[src/rtl/sccb_init_sequencer.sv]
// Table-driven OV7670 register initialiser driving CoreSCCB's request bus.
// Optional build macro SCCB_READBACK_VERIFY_EN adds read-back verification of non-COM7 writes.
module sccb_init_sequencer #(
   parameter logic [6:0] DEV_ADDR   = 7'h21,
   parameter int         DELAY_UNIT = 100,
   parameter int         TIMEOUT    = 4095
) (
   input  logic       PCLK,
   input  logic       PRESETN,
   input  logic       step,
   input  logic       go,
   output logic       start,
   output logic       rw,
   output logic [6:0] ip_addr,
   output logic [7:0] sub_addr,
   output logic [7:0] data_in,
   input  logic       done,
   input  logic [7:0] data_out,
   output logic       busy,
   output logic       cfg_done,
   output logic       error,
   output logic [4:0] err_index
);

   localparam logic [3:0] S_IDLE    = 4'd0;
   localparam logic [3:0] S_FETCH   = 4'd1;
   localparam logic [3:0] S_WR_REQ  = 4'd2;
   localparam logic [3:0] S_WR_WAIT = 4'd3;
   localparam logic [3:0] S_REL     = 4'd4;
   localparam logic [3:0] S_DELAY   = 4'd5;
   localparam logic [3:0] S_DONE    = 4'd6;
   localparam logic [3:0] S_ERR     = 4'd7;
`ifdef SCCB_READBACK_VERIFY_EN
   localparam logic [3:0] S_RD_REQ  = 4'd8;
   localparam logic [3:0] S_RD_WAIT = 4'd9;
   localparam logic [3:0] S_RD_REL  = 4'd10;
   localparam logic [7:0] ADDR_COM7 = 8'h12;
`endif

   localparam logic [7:0]  ADDR_END   = 8'hFF;
   localparam logic [7:0]  ADDR_DELAY = 8'hF0;
   localparam logic [15:0] TMO_MAX    = 16'(TIMEOUT);

   logic [3:0]  state;
   logic [4:0]  index;
   logic [15:0] dly;
   logic [15:0] tmo;
   logic [7:0]  entry_addr;
   logic [7:0]  entry_data;
   logic [15:0] dly_load;
   logic        waiting;
   logic        edge_seen;

`ifdef SCCB_READBACK_VERIFY_EN
   logic rw_q;
   assign rw = rw_q;
`else
   logic unused_data_out;
   assign rw              = 1'b0;
   assign unused_data_out = ^data_out;
`endif

   // Init table: {register address, data}; F0 marks a delay, FF ends the walk.
   always_comb begin
      // NOTE: every combinational output gets a default first so no latch is inferred.
      entry_addr = 8'hFF;
      entry_data = 8'hFF;
      case (index)
         5'd0:    begin entry_addr = 8'h12; entry_data = 8'h80; end
         5'd1:    begin entry_addr = 8'hF0; entry_data = 8'h0A; end
         5'd2:    begin entry_addr = 8'h12; entry_data = 8'h14; end
         5'd3:    begin entry_addr = 8'h40; entry_data = 8'hD0; end
         5'd4:    begin entry_addr = 8'h8C; entry_data = 8'h00; end
         5'd5:    begin entry_addr = 8'h11; entry_data = 8'h01; end
         default: ;
      endcase
   end

   assign dly_load = 16'(32'(entry_data) * 32'(DELAY_UNIT));

   // States that wait on a done edge share one timeout counter.
   always_comb begin
      waiting   = 1'b0;
      edge_seen = 1'b0;
      case (state)
         S_WR_WAIT: begin waiting = 1'b1; edge_seen = done;  end
         S_REL:     begin waiting = 1'b1; edge_seen = !done; end
`ifdef SCCB_READBACK_VERIFY_EN
         S_RD_WAIT: begin waiting = 1'b1; edge_seen = done;  end
         S_RD_REL:  begin waiting = 1'b1; edge_seen = !done; end
`endif
         default: ;
      endcase
   end

   // NOTE: sequential state is updated with non-blocking assignments only.
   always_ff @(posedge PCLK or negedge PRESETN) begin
      if (!PRESETN) begin
         state     <= S_IDLE;
         index     <= '0;
         dly       <= '0;
         tmo       <= '0;
         start     <= 1'b0;
         ip_addr   <= '0;
         sub_addr  <= '0;
         data_in   <= '0;
         busy      <= 1'b0;
         cfg_done  <= 1'b0;
         error     <= 1'b0;
         err_index <= '0;
`ifdef SCCB_READBACK_VERIFY_EN
         rw_q      <= 1'b0;
`endif
      end else if (step) begin
         if (waiting && !edge_seen) begin
            if (tmo == TMO_MAX) begin
               state     <= S_ERR;
               error     <= 1'b1;
               err_index <= index;
               start     <= 1'b0;
               busy      <= 1'b0;
            end else begin
               tmo <= tmo + 16'd1;
            end
         end else begin
            case (state)
               S_IDLE: begin
                  if (go) begin
                     index <= '0;
                     busy  <= 1'b1;
                     state <= S_FETCH;
                  end
               end
               S_FETCH: begin
                  if (entry_addr == ADDR_END) begin
                     cfg_done <= 1'b1;
                     busy     <= 1'b0;
                     state    <= S_DONE;
                  end else if (entry_addr == ADDR_DELAY) begin
                     dly   <= dly_load;
                     state <= S_DELAY;
                  end else begin
                     ip_addr  <= DEV_ADDR;
                     sub_addr <= entry_addr;
                     data_in  <= entry_data;
`ifdef SCCB_READBACK_VERIFY_EN
                     rw_q     <= 1'b0;
`endif
                     state    <= S_WR_REQ;
                  end
               end
               S_WR_REQ: begin
                  start <= 1'b1;
                  tmo   <= '0;
                  state <= S_WR_WAIT;
               end
               S_WR_WAIT: begin
                  start <= 1'b0;
                  tmo   <= '0;
                  state <= S_REL;
               end
               S_REL: begin
`ifdef SCCB_READBACK_VERIFY_EN
                  if (entry_addr != ADDR_COM7) begin
                     state <= S_RD_REQ;
                  end else begin
                     index <= index + 5'd1;
                     state <= S_FETCH;
                  end
`else
                  index <= index + 5'd1;
                  state <= S_FETCH;
`endif
               end
               S_DELAY: begin
                  if (dly == 16'd0) begin
                     index <= index + 5'd1;
                     state <= S_FETCH;
                  end else begin
                     dly <= dly - 16'd1;
                  end
               end
`ifdef SCCB_READBACK_VERIFY_EN
               S_RD_REQ: begin
                  rw_q  <= 1'b1;
                  start <= 1'b1;
                  tmo   <= '0;
                  state <= S_RD_WAIT;
               end
               S_RD_WAIT: begin
                  start <= 1'b0;
                  tmo   <= '0;
                  state <= S_RD_REL;
               end
               S_RD_REL: begin
                  if (data_out != entry_data) begin
                     state     <= S_ERR;
                     error     <= 1'b1;
                     err_index <= index;
                     busy      <= 1'b0;
                  end else begin
                     index <= index + 5'd1;
                     state <= S_FETCH;
                  end
               end
`endif
               default: ;
            endcase
         end
      end
   end

endmodule

[config.mk]
export PLATFORM = ihp-sg13g2
export DESIGN_NAME = sccb_init_sequencer
export DESIGN_NICKNAME = d
export VERILOG_FILES = /design/src/rtl/sccb_init_sequencer.sv
export SDC_FILE = /design/constraint.sdc
export NUM_CORES = 1
export LEC_CHECK = 0
export BUFFER_PORTS_ARGS = -buffer_cell sg13g2_buf_1
export CAP_MARGIN = 20
export CORE_MARGIN = 30
export CORE_UTILIZATION = 30
export DETAILED_ROUTE_END_ITERATION = 10
export SLEW_MARGIN = 15
export SYNTH_ARGS = -nofsm -noshare
export SYNTH_HDL_FRONTEND = slang
export SYNTH_SLANG_ARGS = --single-unit
[constraint.sdc]
create_clock -name PCLK -period 2.7 [get_ports PCLK]
set_clock_uncertainty 0.15 [all_clocks]
set_input_delay 0.27 -clock PCLK [delete_from_list [all_inputs] [get_ports PCLK]]
set_output_delay 0.27 -clock PCLK [all_outputs]
set_load 0.1 [all_outputs]
==> results of run 1 <==
==> cell type report <==
cell class | count | area share
tie cells | 6 | 0.00572
flip-flops and latches | 62 | 0.399
inverters | 18 | 0.0129
multi-input cells | 311 | 0.420
clock inverters | 2 | 0.00143
repair buffers | 65 | 0.0622
clock buffers | 17 | 0.0985
==> sequential cells by signal, summed over array words and instances, names as in the netlist <==
| register | cells |
|---|---|
| state | 3 |
| ip_addr | 1 |
| index | 5 |
| cfg_done | 1 |
| error | 1 |
| err_index | 5 |
| busy | 1 |
| start | 1 |
| data_in | 6 |
| tmo | 16 |
| sub_addr | 6 |
| dly | 16 |
==> metal layers <==
layer | track usage | wire length (um) | vias to the layer above
Metal1 | - | - | 1662
Metal2 | 0.101 | 6830 | 1521
Metal3 | 0.0621 | 5720 | 116
Metal4 | 0.000684 | 680 | 0
Metal5 | 0 | 0 | -
==> kinds of logic after synthesis <==
kind of cell	after synthesis	synth area share
simple gates	184	0.260
compound gates	111	0.167
flops	62	0.446
buf+inv	61	0.0829
mux	16	0.0427
other cells	1	0.00107
==> tightest hold or removal path, cell delays in order <==
cell	delay (ns)
sg13g2_buf_1	0.12
sg13g2_nand3_1	0.06
sg13g2_o21ai_1	0.05
==> worst min path at each step <==
stage                     startpoint  depth (start not counted)  slack [ns]    endpoint
after floorplan              dly[14]                          2        0.13     dly[14]
after global placement    data_in[5]                          1        0.11  data_in[5]
after detailed placement  data_in[5]                          1        0.11  data_in[5]
after CTS                       step                          3        0.10     dly[13]
after global routing            step                          3        0.11     dly[13]
final                           step                          3        0.11     dly[13]
==> report_power, final <==
group	internal, mW	switching (mW)
Sequential	1.54	0.132
Combinational	0.334	0.816
Clock	0.887	0.335
Total	2.76	1.28
==> synthesized netlist by cell type, types with 5 or more instances <==
| library cell | instances |
|---|---|
| sg13g2_nor3_1 | 14 |
| sg13g2_nand3_1 | 14 |
| sg13g2_dfrbpq_1 | 62 |
| sg13g2_or2_1 | 11 |
| sg13g2_nand2_1 | 31 |
| sg13g2_and2_1 | 11 |
| sg13g2_a21oi_1 | 23 |
| sg13g2_buf_4 | 8 |
| sg13g2_or4_1 | 7 |
| sg13g2_buf_8 | 5 |
| sg13g2_inv_1 | 18 |
| sg13g2_buf_2 | 8 |
| sg13g2_and4_1 | 6 |
| sg13g2_nor2b_1 | 12 |
| sg13g2_a21o_1 | 16 |
| sg13g2_nand4_1 | 9 |
| sg13g2_nand2b_1 | 13 |
| sg13g2_mux2_1 | 16 |
| sg13g2_nor2_1 | 26 |
| sg13g2_a22oi_1 | 10 |
| sg13g2_nor4_1 | 11 |
| sg13g2_o21ai_1 | 52 |
| sg13g2_a221oi_1 | 6 |
| sg13g2_buf_1 | 22 |
==> Flow_metrics.wiki, run 1 <==
{| class="wikitable"
! Metric !! Value
|-
| Result of the run || finished with violations
|-
| Failing checks || fanout limit
|-
| Clock tree from TritonCTS || done
|-
| Cell count after synthesis || 435
|-
| Number of tap cells added at floorplan || 0
|-
| Worst r2r src || index[0]
|-
| Post-CTS setup buffers || 0
|-
| Power density of the placed cells || 532 mW/mm2
|-
| Leakage dissipation || 951 nW
|-
| Maximum single-stage delay on the critical path || 0.27 ns
|-
| Number of storage elements in the synthesis netlist || 62
|-
| Ordered cell list for the critical path || buf_1 > nor2b_1 > nand4_1 > and2_1 > buf_1 > buf_1 > nor3_1 > o21ai_1
|-
| Required time of the worst setup path || 2.71 ns
|-
| Syn avg cell area || 15.6 um2
|-
| Largest net degree at the start of global routing || 17
|-
| Worst Tran Pin Value || 0.529 ns
|-
| Critical Path Most Common Cell || sg13g2_buf_1
|-
| Final hold viol count || 0
|-
| Number of filler cells placed in the layout || 1436
|-
| Global-route wire length before repair || 21000 um
|-
| Register cell area after layout || 0.00304 mm2
|-
| Skew-Pair Late Insertion Delay || 0.30 ns
|-
| Synthesized area || 0.00680 mm2
|-
| Slew Limit Headroom || 0.789
|-
| IO buf count || 31
|-
| Total clock sinks || 62
|-
| Most common flop cell mapped by yosys || sg13g2_dfrbpq_1
|-
| Worst path top cell family by delay || simple AND/OR/NAND/NOR gates
|-
| Number of warnings reported in the yosys synthesis log || 1
|-
| Clock Tree Buf Depth || 2
|-
| Clock root cell || sg13g2_buf_8
|-
| WL per Instance || 27.5 um
|-
| Initial core utilization || 0.307
|-
| Highest achievable clock rate || 543 MHz
|-
| Max-Cap Viols || 0
|-
| Total wirelength of the detailed-routed design || 13200 um
|-
| Setup Slack @ Placement || 0.885 ns
|-
| Register-to-Register Path Depth || 8
|-
| Power after layout || 4.04 mW
|-
| Crit Path Max Fanout || 8
|-
| Portion of the post-synthesis area used by sequential elements || 0.446
|-
| Number of buffer and inverter instances along the worst setup path || 3
|-
| Share of the core filled with cells || 0.343
|-
| Top library cells by usage in the layout, fill and taps aside || sg13g2_buf_1 (64), sg13g2_dfrbpq_1 (62), sg13g2_o21ai_1 (52)
|-
| DR vias || 3299
|-
| CTS-repair resized insts || 0
|-
| Count of standard-cell rows || 39
|-
| Cell area after placement || 0.00685 mm2
|-
| Most area-hungry cell type in the Yosys netlist || sg13g2_dfrbpq_1
|-
| Initial antenna violation count || 0
|-
| Data arrival at the endpoint of the critical path || 1.85 ns
|-
| R2R Path End || dly[5]
|-
| Die X-Extent || 211 um
|-
| Number of buffers inserted by hold repair at cts || 0
|-
| Pins over their fanout limit || 1
|-
| Number of remaining DRC errors || 0
|-
| CORE AREA || 0.0221 mm2
|-
| Die Height || 211 um
|-
| Combined area of the multi-input logic cells || 0.00320 mm2
|-
| Library cell contributing the largest single delay on the critical path || sg13g2_nand4_1
|-
| Number of cells on the critical path || 8
|-
| Fraction of post-synthesis cell area in the top cell type by area || 0.446
|-
| Period minus WS final || 1.84 ns
|-
| Setup crit end || dly[5]
|-
| Number of slew-limit violations in the final report || 0
|-
| Synthesis-to-layout area growth || 11.8%
|-
| Non-filler cells in the finished layout || 481
|-
| Post-DP HPWL || 10100 um
|-
| Antenna-violating nets left || 0
|-
| Clock slew at the register clock pins of the worst setup and hold paths || 0.03 ns
|-
| Diodes inserted || 0
|-
| Final weighted congestion of routability-driven global placement || 0.483
|-
| Grt ovf || 0
|-
| Router iterations before antenna repair || 4
|-
| Yosys cell types || 33
|-
| Setup violations, final || 0
|-
| H-tree depth reported by CTS || 4
|-
| Worst setup slack for register-to-register paths || 0.86 ns
|-
| Io pins || 46
|-
| Crit end category || flop
|-
| Largest cells by area after synthesis || sg13g2_dfrbpq_1 (45%), sg13g2_o21ai_1 (6.9%), sg13g2_mux2_1 (4.3%), sg13g2_nand2_1 (3.3%), sg13g2_a21oi_1 (3.1%)
|-
| Worst Slack Setup Final || 0.860 ns
|-
| Fraction of layout cells with a size suffix above 1 || 0.0665
|-
| Largest voltage drop on the vdd net || 4.97 mV
|-
| Vias per Instance || 6.86
|-
| Min-delay worst type || input port to flop
|-
| Layout net count || 494
|-
| Share of the clock period used by the worst path after layout || 0.682
|-
| Number of global-route vias before repair || 3312
|-
| Number of DRC violations after detailed-routing iteration 0 || 237
|-
| Worst setup startpoint || index[0]
|-
| Setup repair after global routing missed its margin || false
|-
| Cts bufs inserted || 17
|-
| Element type at the critical path start || flop
|-
| Die area || 0.0444 mm2
|-
| Worst Hold Margin || 0.107 ns
|-
| Gr usage total || 0.0399
|-
| Classification of the worst setup path || flop to flop
|-
| Most frequent standard cell in the layout excluding fill and tap cells || sg13g2_buf_1
|-
| Post-route cell area || 0.00761 mm2
|-
| Total negative setup slack || 0 ns
|-
| Post-placement cell count || 462
|}
(Power assumes the default switching activity.)
==> run 2, diff against run 1 <==
Clock period 2.7 ns to 1.68 ns, I/O delays scaled along.
==> Flow_metrics.wiki, run 2 (synthesized netlist as in run 1, its figures left out) <==
{| class="wikitable"
! Metric !! Value
|-
| Worst hold start || done
|-
| Worst setup startpoint || step
|-
| Final weighted congestion of routability-driven global placement || 0.486
|-
| CORE AREA || 0.0221 mm2
|-
| Post-route cell area || 0.00781 mm2
|-
| IO buf count || 31
|-
| Clock Tree Buf Depth || 2
|-
| Worst Hold Margin || 0.112 ns
|-
| Total wirelength of the detailed-routed design || 13300 um
|-
| Total negative setup slack || 0 ns
|-
| Crit end category || flop
|-
| Power density of the placed cells || 840 mW/mm2
|-
| Max-Cap Viols || 0
|-
| CTS-repair resized insts || 0
|-
| Number of global-route vias before repair || 3352
|-
| Metal4 wire length || 486 um
|-
| Sum of Metal3 wire segment lengths after detailed routing || 5820 um
|-
| Gr usage total || 0.0404
|-
| Io pins || 46
|-
| Data arrival at the endpoint of the critical path || 1.61 ns
|-
| Clock tree from TritonCTS || done
|-
| Registers with the most flip-flops || dly: 16 flops, tmo: 16 flops
|-
| Count of standard-cell rows || 39
|-
| WL per Instance || 26.5 um
|-
| Period minus WS final || 1.59 ns
|-
| Setup repair after global routing missed its margin || false
|-
| Classification of the worst setup path || input port to flop
|-
| Number of filler cells placed in the layout || 1423
|-
| Grt ovf || 0
|-
| Clock slew at the register clock pins of the worst setup and hold paths || 0.03 ns
|-
| Number of remaining DRC errors || 0
|-
| Number of tap cells added at floorplan || 0
|-
| Combined area of the multi-input logic cells || 0.00320 mm2
|-
| Die Height || 211 um
|-
| Worst r2r src || state[2]
|-
| Hold Path Sink || state[1]
|-
| Element type at the critical path start || input port
|-
| Clock root cell || sg13g2_buf_8
|-
| Vias per Instance || 6.68
|-
| Worst hold path depth || 4
|-
| Cell area after placement || 0.00701 mm2
|-
| Fraction of layout cells with a size suffix above 1 || 0.0778
|-
| Die area || 0.0444 mm2
|-
| Failing checks || fanout limit
|-
| Share of the clock period used by the worst path after layout || 0.948
|-
| Total clock sinks || 62
|-
| Crit Path Max Fanout || 8
|-
| Setup violations, final || 0
|-
| R2R Path End || dly[9]
|-
| Synthesis-to-layout area growth || 14.8%
|-
| Worst Tran Pin Value || 0.454 ns
|-
| Pins over their fanout limit || 1
|-
| Worst setup slack for register-to-register paths || 0.13 ns
|-
| Min-delay worst type || input port to flop
|-
| Highest achievable clock rate || 628 MHz
|-
| Post-placement cell count || 479
|-
| H-tree depth reported by CTS || 4
|-
| Top library cells by usage in the layout, fill and taps aside || sg13g2_buf_1 (75), sg13g2_dfrbpq_1 (62), sg13g2_o21ai_1 (52)
|-
| DR vias || 3347
|-
| Slew Limit Headroom || 0.819
|-
| Number of slew-limit violations in the final report || 0
|-
| Number of DRC violations after detailed-routing iteration 0 || 165
|-
| Leakage dissipation || 940 nW
|-
| Diodes inserted || 0
|-
| Most frequent standard cell in the layout excluding fill and tap cells || sg13g2_buf_1
|-
| Required time of the worst setup path || 1.69 ns
|-
| Register cell area after layout || 0.00304 mm2
|-
| Initial core utilization || 0.307
|-
| Final hold viol count || 0
|-
| Largest net degree at the start of global routing || 17
|-
| Layout net count || 514
|-
| Non-filler cells in the finished layout || 501
|-
| Global-route wire length before repair || 20900 um
|-
| Result of the run || finished with violations
|-
| Post-DP HPWL || 10400 um
|-
| Die X-Extent || 211 um
|-
| Router iterations before antenna repair || 4
|-
| Skew-Pair Late Insertion Delay || 0.29 ns
|-
| Register-to-Register Path Depth || 7
|-
| DRT Metal2 WL || 6960 um
|-
| Antenna-violating nets left || 0
|-
| Cts bufs inserted || 17
|-
| Largest voltage drop on the vdd net || 8.93 mV
|-
| Initial antenna violation count || 0
|}
run 2: cell count changes in the layout (fill, tap and decap cells not counted):
cell | before | now
sg13g2_buf_4 | 0 | 2
sg13g2_buf_2 | 1 | 5
sg13g2_buf_1 | 64 | 75
sg13g2_buf_8 | 1 | 2
sg13g2_dlygate4sd3_1 | 0 | 2
run 2: how the worst max path moves through the flow:
stage,end
2_1_floorplan,dly[2]
3_3_place_gp,dly[0]
3_5_place_dp,dly[9]
4_1_cts,dly[9]
5_1_grt,sub_addr[7]
6_report,dly[9]
run 2: per-stage QoR:
stage | setup WS [ns] | util | power, mW
finish | 0.0872 | 0.353 | 6.56
global route | 0.0203 | 0.353 | 6.86
CTS | 0.0884 | 0.352 | 6.59
detailed placement | 0.132 | 0.316 | 4.60
global placement | 0.156 | 0.316 | 4.55
floorplan | 0.368 | - | 4.21
run 2: layout make-up:
cell class	count	area share
Timing Repair Buffer	85	0.0864
Inverter	18	0.0125
Clock inverter	2	0.00139
Sequential cell	62	0.389
Multi-Input combinational cell	311	0.409
Tie cell	6	0.00558
Clock buffer	17	0.0960
run 2: where the power goes:
group	switching [mW]	total (mW)	internal, mW
Combinational	1.33	1.90	0.569
Clock	0.542	1.97	1.43
Sequential	0.219	2.70	2.48
Total	2.09	6.56	4.47
run 2: repair_timing:
action | in CTS | in global routing
hold buffers | 2 | 0
setup buffers | 0 | 1
setup endpoints to repair | 0 | 1
hold endpoints to repair | 2 | 0
run 2: worst max-delay path, stage by stage:
cell and delay [ns]:
sg13g2_dlygate4sd3_1 0.36, sg13g2_buf_1 0.16, sg13g2_nor2b_1 0.17, sg13g2_nand4_1 0.19, sg13g2_and2_1 0.21, sg13g2_buf_2 0.15
sg13g2_or2_1 0.12, sg13g2_o21ai_1 0.09
run 2: per-layer routing:
metal   part of all wire  GRT usage  vias up
Metal5            0.0023          0        -
Metal4             0.037   0.000684        2
Metal3              0.44     0.0637      107
Metal2              0.52      0.101     1536
Metal1                 -          -     1702
